===== src/rtl/four_bit_adder_pkg.sv =====
// -----------------------------------------------------------------------------
// four_bit_adder_pkg
// Shared definitions for the registered nibble adder in the serial datapath.
//   ADDER_WIDTH : default operand/sum width used by four_bit_adder_reg
//   nibble_t    : convenience type for one operand or sum nibble
// -----------------------------------------------------------------------------
package four_bit_adder_pkg;

  localparam int ADDER_WIDTH = 4;

  typedef logic [ADDER_WIDTH-1:0] nibble_t;

endpackage : four_bit_adder_pkg


===== src/rtl/full_adder_bit.sv =====
// -----------------------------------------------------------------------------
// full_adder_bit
// Single-bit full adder, used as one stage of the ripple chain in
// four_bit_adder_reg.
// Ports:
//   a, b  : operand bits
//   cin   : carry in from the next lower stage
//   s     : sum bit
//   cout  : carry out to the next higher stage
// -----------------------------------------------------------------------------
module full_adder_bit (
  input  logic a,
  input  logic b,
  input  logic cin,
  output logic s,
  output logic cout
);

  logic half_sum;

  assign half_sum = a ^ b;
  assign s        = half_sum ^ cin;
  // Carry is generated by both inputs, or propagated from cin through a^b.
  assign cout     = (a & b) | (cin & half_sum);

endmodule : full_adder_bit


===== src/rtl/four_bit_adder_reg.sv =====
// -----------------------------------------------------------------------------
// four_bit_adder_reg
// Registered unsigned adder between the SIPO and the PISO of the serial
// datapath. Sums the SIPO nibble with the register nibble and presents the
// result one clock after a valid input, together with the carry-out.
//
// Ports:
//   clk            : rising-edge clock
//   rst_n          : asynchronous active-low reset (clears all outputs)
//   in_valid       : operands valid this cycle
//   sipo_input     : operand A (unsigned)
//   register_input : operand B (unsigned)
//   piso_output    : registered sum
//   carry_out      : registered carry of the addition
//   out_valid      : piso_output/carry_out updated this cycle
//
// Build option:
//   FOUR_BIT_ADDER_SAT_EN : when defined, an overflowing sum registers as
//   all-ones instead of wrapping; carry_out still reports the overflow.
// -----------------------------------------------------------------------------
module four_bit_adder_reg
  import four_bit_adder_pkg::*;
#(
  parameter int WIDTH = ADDER_WIDTH
) (
  input  logic             clk,
  input  logic             rst_n,
  input  logic             in_valid,
  input  logic [WIDTH-1:0] sipo_input,
  input  logic [WIDTH-1:0] register_input,
  output logic [WIDTH-1:0] piso_output,
  output logic             carry_out,
  output logic             out_valid
);

  logic [WIDTH:0]   carry_chain;
  logic [WIDTH-1:0] sum_bits;
  logic [WIDTH-1:0] next_sum;

  // Ripple-carry chain; the chain starts with no carry in.
  assign carry_chain[0] = 1'b0;

  for (genvar i = 0; i < WIDTH; i++) begin : g_ripple
    full_adder_bit u_bit (
      .a    (sipo_input[i]),
      .b    (register_input[i]),
      .cin  (carry_chain[i]),
      .s    (sum_bits[i]),
      .cout (carry_chain[i+1])
    );
  end

`ifdef FOUR_BIT_ADDER_SAT_EN
  // Clamp to all-ones on overflow so the downstream sees the largest value.
  assign next_sum = carry_chain[WIDTH] ? {WIDTH{1'b1}} : sum_bits;
`else
  assign next_sum = sum_bits;
`endif

  // Result and carry update only on a valid input and otherwise hold, so
  // undriven operands while idle cannot disturb the outputs. out_valid is a
  // one-cycle strobe that follows in_valid.
  always_ff @(posedge clk or negedge rst_n) begin
    if (!rst_n) begin
      piso_output <= '0;
      carry_out   <= 1'b0;
      out_valid   <= 1'b0;
    end else begin
      out_valid <= in_valid;
      if (in_valid) begin
        piso_output <= next_sum;
        carry_out   <= carry_chain[WIDTH];
      end
    end
  end

endmodule : four_bit_adder_reg


===== config.mk =====
export PLATFORM = ihp-sg13g2
export DESIGN_NAME = four_bit_adder_reg
export DESIGN_NICKNAME = d
export VERILOG_FILES = /design/src/rtl/four_bit_adder_pkg.sv /design/src/rtl/full_adder_bit.sv /design/src/rtl/four_bit_adder_reg.sv
export SDC_FILE = /design/constraint.sdc
export NUM_CORES = 1
export LEC_CHECK = 0
export BUFFER_PORTS_ARGS = -buffer_cell sg13g2_buf_2
export CORE_AREA = 18 18 81 84
export CTS_BUF_LIST = sg13g2_buf_16
export DETAILED_ROUTE_END_ITERATION = 10
export DIE_AREA = 0 0 99 102
export PLACE_DENSITY_LB_ADDON = 0.05
export SYNTH_ARGS = -nofsm -noshare
export SYNTH_HDL_FRONTEND = slang
export SYNTH_SLANG_ARGS = --single-unit

===== constraint.sdc =====
create_clock -name clk -period 1.06 [get_ports clk]
set_clock_uncertainty 0.2 [all_clocks]
set_input_delay 0.106 -clock clk [delete_from_list [all_inputs] [get_ports clk]]
set_output_delay 0.106 -clock clk [all_outputs]
set_load 0.1 [all_outputs]

==> metrics.yaml, run 1 <==
global_route:
  grt_pass1_wl_mm: 1.99
  grt.total_usage_pct: 1.92
  grt_max_degree: 7
  grt-ovfl-total: 0
  grt_pass1_vias: 349
  antenna_found_initial: 0
synthesis:
  synth_top_cell_area_share_pct: 48.4
  ys_top_cells_by_area: "dfrbpq_1, xnor2_1, mux2_1"
  synth_top_cell_by_area: "dfrbpq_1"
  syn_area_per_cell_um2: 16.9
  yosys_warnings: 1
  yosysSeqAreaShare_pct: 48.4
  synth_area_um2: 608
  yosys_register_bits: 6
  synthesis.nets: 47
  synth_cell_type_count: 15
  syn_inst: 36
setup_path:
  critPathMaxFanout: 4
  crit_chain: "buf_2 > a22oi_1 > o21ai_1 > a21o_1 > nand3_1"
  cp_top_family: "compound AO/OA/AOI/OAI gates"
  end_kind: "flip-flop"
  crit_slowest_cell: "o21ai_1"
  cpPeakStageDelay_ps: 200
  cp.required_ps: 850
  start_kind: "input pin"
  arrival_ps: 690
  critical_path_buf_inv_count: 1
  path_class: "in2reg"
cells_and_area:
  nets: 68
  multi_input_area_um2: 299
  layout_commonest_cell: "buf_2"
  synthToLayoutAreaGrowth_pct: 46.0
  final_cell_mix: "buf_2, dfrbpq_1, nand2_1, xnor2_1, nor2_1"
  fillers: 300
  final_cells: 55
  antenna_cells: 0
  layout-drive-gt1-share_pct: 34.5
  area.sequential_um2: 294
power_and_ir_drop:
  total_power_mw: 1.07
  peakVddDrop_uv: 640
  leakage_nw: 197
  p_per_area_mw_per_mm2: 1200
placed_design:
  routabilityCongestion: 0.471
  numPortBuffers: 16
  place_inst: 52
  pre_cts_ws_ps: 38.9
  hpwl_mm: 1.13
sta:
  fin_ws_ps: 166
  relSlewSlack_pct: 91.4
  period_needed_ps: 894
  worst_slew_pin_slew_ps: 217
  drv_slew: 0
  final.period_utilization_pct: 84.4
  fin_tns_setup_ps: 0
  setup_viol: 0
  fmax_mhz: 1120
  rsz0062_at_grt: "no"
  hold_viol_final: 0
  drv_fanout: 0
status:
  outcome: "finished, final reports clean"
detailed_routing:
  drc: 0
  drt_first_pass_iters: 3
  routedWlPerCell_um: 23.8
  ant_nets: 0
  drt_wl_total_mm: 1.31
  via_per_inst: 5.27
  drtIter0Drc: 8
  vias: 290
clock_network:
  clk_pin_slew_worst_paths_ps: 20
  cts_tree: "built"
  cts_resized: 0
  cts_root_buf: "buf_16"
  postCtsHoldBufs: 0
  cts_sinks: 6
  clk_latency_ps: 120
  clockBufferDepth: 2
  cts_buffers: 3
  h-tree-depth: 1
  cts_setup_buffers: 0
run:
  cap_viol_max_count: 0
floorplanning:
  placementRows: 17
  coreArea_mm2: 0.00401
  tap_cells: 0
  initial_core_util_pct: 15.2
  die_area_mm2: 0.0101
  io_pins: 17
  die_h_um: 102
  die_w_um: 99
hold_path:
  hp-class: "in2async"
## per-layer routing
layer	global-route usage [%]	vias up	wire, µm
Metal5	0	-	0
Metal4	0	0	0
Metal3	3.27	0	609
Metal2	4.51	123	698
Metal1	-	167	-
## cells by family (layout without fill, tap and decap cells)
kind of cell    count (synthesis)  after routing  share of synthesized area (%)
simple gates                   16             16                           22.1
compound gates                  4              4                           6.86
buf+inv                         2             21                           2.39
flops                           6              6                           48.4
mux                             2              2                           5.97
xor+xnor                        6              6                           14.3
## power by group
part,switching [mW],internal (mW)
Clock,0.0897,0.410
Combinational,0.157,0.0547
Sequential,0.0102,0.344
Total,0.257,0.809
## Yosys cell counts
cell / count
a21o_1: 1
a21oi_1: 1
a22oi_1: 1
buf_2: 1
dfrbpq_1: 6
inv_1: 1
mux2_1: 2
nand2_1: 5
nand3_1: 3
nand4_1: 3
nor2_1: 4
o21ai_1: 1
or2_1: 1
xnor2_1: 4
xor2_1: 2
## worst paths after layout
path,from,end,slack [ps],depth (start not counted)
max,register_input[0],piso_output[3],170,5
min,rst_n,piso_output[0],20,1
max reg2reg,carry_out,carry_out,450,2
min reg2reg,piso_output[0],piso_output[0],100,2
max in group asynchronous,rst_n,carry_out,620,1
min in group clk,register_input[0],piso_output[0],30,3
## final cells by class
| cell class | instances | area share (%) |
|---|---|---|
| multi-input combinational | 28 | 33.7 |
| sequential | 6 | 33.1 |
| timing repair buffer | 17 | 17.2 |
| clock buffer | 3 | 15.3 |
| inverter | 1 | 0.613 |
## worst reg2reg max path, stage delays in order (launching register included)
cell      delay [ps]
dfrbpq_1         170
nand2_1           40
nand4_1           70
## flip-flops by register name (all words and copies together) (netlist names)
signal	cells
carry_out	1
piso_output	4
out_valid	1
## per-stage QoR
stage	utilization, %	area [µm²]	hold slack [ps]
6_report	22.1	887	20.4
5_1_grt	22.1	887	23.6
4_1_cts	22.1	887	22.9
3_5_place_dp	18.7	751	93.0
3_3_place_gp	18.7	751	97.3
2_1_floorplan	-	608	-61.8
No activity file was read; power rests on OpenSTA's default activity.
==> run 2: changes to the inputs <==
Clock period 1.06 ns to 0.9 ns, I/O delays scaled along.
==> metrics.yaml, run 2 (same netlist as run 1, synthesis figures left out) <==
status:
  outcome: "finished, final reports clean"
setup_path:
  path_class: "in2reg"
  critPathMaxFanout: 4
  cpPeakStageDelay_ps: 190
  cp.required_ps: 690
  reg2regPathDepth: 2
  rrSetupSlack_ps: 260
  end_kind: "flip-flop"
  crit_slowest_cell: "o21ai_1"
  path_depth: 5
  cp_top_family: "compound AO/OA/AOI/OAI gates"
  start_kind: "input pin"
  r2r-start: "carry_out"
  crit_end: "piso_output[3]"
  arrival_ps: 630
  critical_path_buf_inv_count: 1
  crit_chain: "buf_16 > a22oi_1 > o21ai_1 > a21o_1 > nand3_1"
  r2r-end: "carry_out"
  startpoint: "sipo_input[0]"
detailed_routing:
  routedWlPerCell_um: 22.6
  vias: 308
  via_per_inst: 5.13
  drc: 0
  drt_wl_total_mm: 1.36
  drt_first_pass_iters: 2
  drtIter0Drc: 4
  ant_nets: 0
floorplanning:
  coreArea_mm2: 0.00401
  initial_core_util_pct: 15.2
  die_h_um: 102
  placementRows: 17
  die_area_mm2: 0.0101
  die_w_um: 99
  tap_cells: 0
  io_pins: 17
power_and_ir_drop:
  leakage_nw: 195
  total_power_mw: 1.30
  p_per_area_mw_per_mm2: 1280
  peakVddDrop_uv: 1320
global_route:
  antenna_found_initial: 0
  grt_pass1_vias: 324
  grt.total_usage_pct: 1.99
  grt_max_degree: 7
  grt_pass1_wl_mm: 2.09
  grt-ovfl-total: 0
placed_design:
  numPortBuffers: 16
  place_inst: 56
  routabilityCongestion: 0.470
  hpwl_mm: 1.16
cells_and_area:
  largest_reg_flops: 4
  nets: 72
  layout_top_registers: "piso_output: 4 flops, carry_out: 1 flops, out_valid: 1 flops"
  layout_commonest_cell: "buf_2"
  antenna_cells: 0
  utilization_pct: 25.2
  layout-drive-gt1-share_pct: 41.7
  regMostFlops: "piso_output"
  synthToLayoutAreaGrowth_pct: 66.6
  final_cells: 60
  final_cell_mix: "buf_2, nand2_1, dfrbpq_2"
run:
  cap_viol_max_count: 0
sta:
  worst_slew_pin_slew_ps: 218
  hold_viol_final: 0
  final.period_utilization_pct: 93.3
  fmax_mhz: 1190
  period_needed_ps: 840
  fin_tns_setup_ps: 0
  relSlewSlack_pct: 91.3
  drv_slew: 0
  rsz0062_at_grt: "yes"
  setup_viol: 0
  drv_fanout: 0
clock_network:
  cts_sinks: 6
  cts_buffers: 3
  clockBufferDepth: 2
  clk_pin_slew_worst_paths_ps: 20
  h-tree-depth: 1
  cts_tree: "built"
  cts_root_buf: "buf_16"
  clk_latency_ps: 120
hold_path:
  hp-class: "in2async"
==> run 2: cell count changes in the layout (fill, tap and decap cells not counted), sizes merged <==
cell / change
buf: +4
inv: +1
==> run 2: power by group <==
group          total [mW]  switching (mW)  internal [mW]
Clock               0.596           0.109          0.487
Sequential          0.426          0.0117          0.415
Combinational       0.273           0.189         0.0836
==> run 2: area by class of cell <==
class / count / area [µm²]
multi-input combinational: 28 / 299
clock inverter: 1 / 5.44
clock buffer: 3 / 136
timing repair buffer: 21 / 263
inverter: 1 / 5.44
fill: 285 / 3000
sequential: 6 / 303
==> run 2: worst min-delay path by stage <==
stage	start	endpoint	slack, ps	cells after the start
final	rst_n	piso_output[3]	7	1
after global routing	rst_n	piso_output[3]	20	1
after CTS	rst_n	piso_output[0]	10	1
after detailed placement	piso_output[0]	piso_output[0]	90	2
after global placement	piso_output[0]	piso_output[0]	100	2
after floorplan	in_valid	out_valid	-80	0
==> run 2: worst register-to-register path, stage delays in order, from the launching register on <==
cell	delay [ps]
dfrbpq_2	180
nand2_1	40
nand4_1	90
==> run 2: metal layers <==
| layer | track usage, % | share of wire (%) | wire, µm |
|---|---|---|---|
| Metal3 | 3.08 | 45 | 607 |
| Metal2 | 5.08 | 55 | 750 |
| Metal5 | 0 | 0 | 0 |
| Metal4 | 0 | 0 | 0 |
==> run 2: what timing repair did <==
item	CTS	global route
setup buffers	0	0
endpoints found under the setup margin	0	2
hold buffers	0	0
gates resized for setup	0	5
hold endpoints to repair	0	0
==> run 2: through the flow <==
step                      setup WS (ps)  area [µm²]  hold WS [ps]
after global placement            -57.7         791          98.1
after CTS                          45.0         933          10.0
after floorplan                    66.6         617         -77.8
after global routing              -5.53        1010          17.9
after detailed placement          -79.8         791          91.9
final                              60.3        1010          6.70
==> run 3: changes to the inputs <==
==> constraint.sdc (replaced) <==
create_clock -name clk -period 0.9 [get_ports clk]
set_clock_uncertainty 0.2 [all_clocks]
set_input_delay 0.045 -clock clk [delete_from_list [all_inputs] [get_ports clk]]
set_output_delay 0.045 -clock clk [all_outputs]
set_load 0.1 [all_outputs]
==> metrics.yaml, run 3 (same netlist as run 1, synthesis figures left out) <==
setup_path:
  end_kind: "flip-flop"
  cp.required_ps: 680
  r2r-start: "carry_out"
  rrSetupSlack_ps: 270
  startpoint: "sipo_input[3]"
  arrival_ps: 660
  r2r-end: "carry_out"
  cpPeakStageDelay_ps: 390
  cp_top_family: "buffers and inverters"
  path_depth: 4
  crit_chain: "buf_2 > dlygate4sd3_1 > nand3_1 > nand4_1"
  start_kind: "input pin"
  path_class: "in2reg"
  crit_slowest_cell: "dlygate4sd3_1"
  critical_path_buf_inv_count: 2
  crit_end: "carry_out"
  critPathMaxFanout: 2
  reg2regPathDepth: 2
clock_network:
  clk_pin_slew_worst_paths_ps: 20
  postCtsHoldBufs: 5
  cts_tree: "built"
  clk_latency_ps: 120
  cts_setup_buffers: 0
  cts_resized: 0
  cts_buffers: 3
  h-tree-depth: 1
  cts_sinks: 6
  clockBufferDepth: 2
  cts_root_buf: "buf_16"
detailed_routing:
  drt_first_pass_iters: 3
  ant_nets: 0
  drt_wl_total_mm: 1.41
  dr_wl_metal3_um: 612
  wl_metal2_um: 793
  routedWlPerCell_um: 21.7
  vias: 324
  via_per_inst: 4.98
  wl_metal4_um: 7
  drc: 0
  drtIter0Drc: 8
floorplanning:
  die_h_um: 102
  die_w_um: 99
  io_pins: 17
  die_area_mm2: 0.0101
  tap_cells: 0
  coreArea_mm2: 0.00401
  initial_core_util_pct: 15.2
  placementRows: 17
global_route:
  grt_pass1_wl_mm: 2.10
  antenna_found_initial: 0
  grt_max_degree: 8
  grt_pass1_vias: 335
  grt-ovfl-total: 0
  grt.total_usage_pct: 2.08
status:
  outcome: "finished, final reports clean"
cells_and_area:
  utilization_pct: 25.2
  final_cell_mix: "buf_2, nand2_1, dfrbpq_2, dlygate4sd3_1, buf_1"
  synthToLayoutAreaGrowth_pct: 66.6
  fillers: 280
  antenna_cells: 0
  final_cells: 65
  layout_top_registers: "piso_output: 4 flops, carry_out: 1 flops, out_valid: 1 flops"
  largest_reg_flops: 4
  layout-drive-gt1-share_pct: 36.9
  regMostFlops: "piso_output"
  layout_commonest_cell: "buf_2"
  nets: 77
placed_design:
  routabilityCongestion: 0.470
  numPortBuffers: 16
  hpwl_mm: 1.17
  place_inst: 56
  pre_cts_ws_ps: -26.9
sta:
  worst_slew_pin_slew_ps: 218
  drv_slew: 0
  final.period_utilization_pct: 96.9
  hold_viol_final: 0
  setup_viol: 0
  drv_fanout: 0
  rsz0062_at_grt: "no"
  fin_tns_setup_ps: 0
  fmax_mhz: 1150
  relSlewSlack_pct: 91.3
  period_needed_ps: 872
  fin_ws_ps: 28.3
run:
  cap_viol_max_count: 0
power_and_ir_drop:
  peakVddDrop_uv: 1580
  total_power_mw: 1.29
  p_per_area_mw_per_mm2: 1280
  leakage_nw: 195
hold_path:
  hp-class: "in2reg"
==> run 3: metal layers <==
metal	part of all wire, %	up-vias	GRT usage [%]
Metal5	0	-	0
Metal4	0.50	0	0
Metal3	43	2	3.31
Metal2	56	136	5.17
Metal1	-	186	-
==> run 3: worst register-to-register path, stage by stage, from the launching register on <==
cell      delay [ps]
dfrbpq_2         180
nand2_1           40
nand4_1           80
==> run 3: metrics by stage <==
stage,hold slack (ps),area [µm²]
final,14.4,1010
after global routing,37.2,1010
after CTS,7.91,1010
after detailed placement,-16.9,789
after global placement,-20.3,789
after floorplan,-123,617
==> run 3: worst min-delay path by stage <==
stage,endpoint,cells past startpoint,from,slack [ps]
2_1_floorplan,out_valid,0,in_valid,-120
3_3_place_gp,out_valid,1,in_valid,-20
3_5_place_dp,out_valid,1,in_valid,-20
4_1_cts,piso_output[3],4,in_valid,8
5_1_grt,piso_output[3],4,in_valid,40
6_report,piso_output[3],4,in_valid,10
==> run 3: area by class of cell <==
type                       instances  area [µm²]  area share, %
clock buffer                       3         136           13.4
inverter                           1        5.44          0.538
multi-input combinational         28         299           29.6
clock inverter                     1        5.44          0.538
timing repair buffer              26         263           26.0
sequential                         6         303           29.9
==> run 3: power by group <==
group	internal (mW)	switching [mW]	total [mW]
clock network	0.487	0.110	0.597
logic	0.0786	0.190	0.269
registers	0.415	0.0116	0.426
total	0.980	0.311	1.29
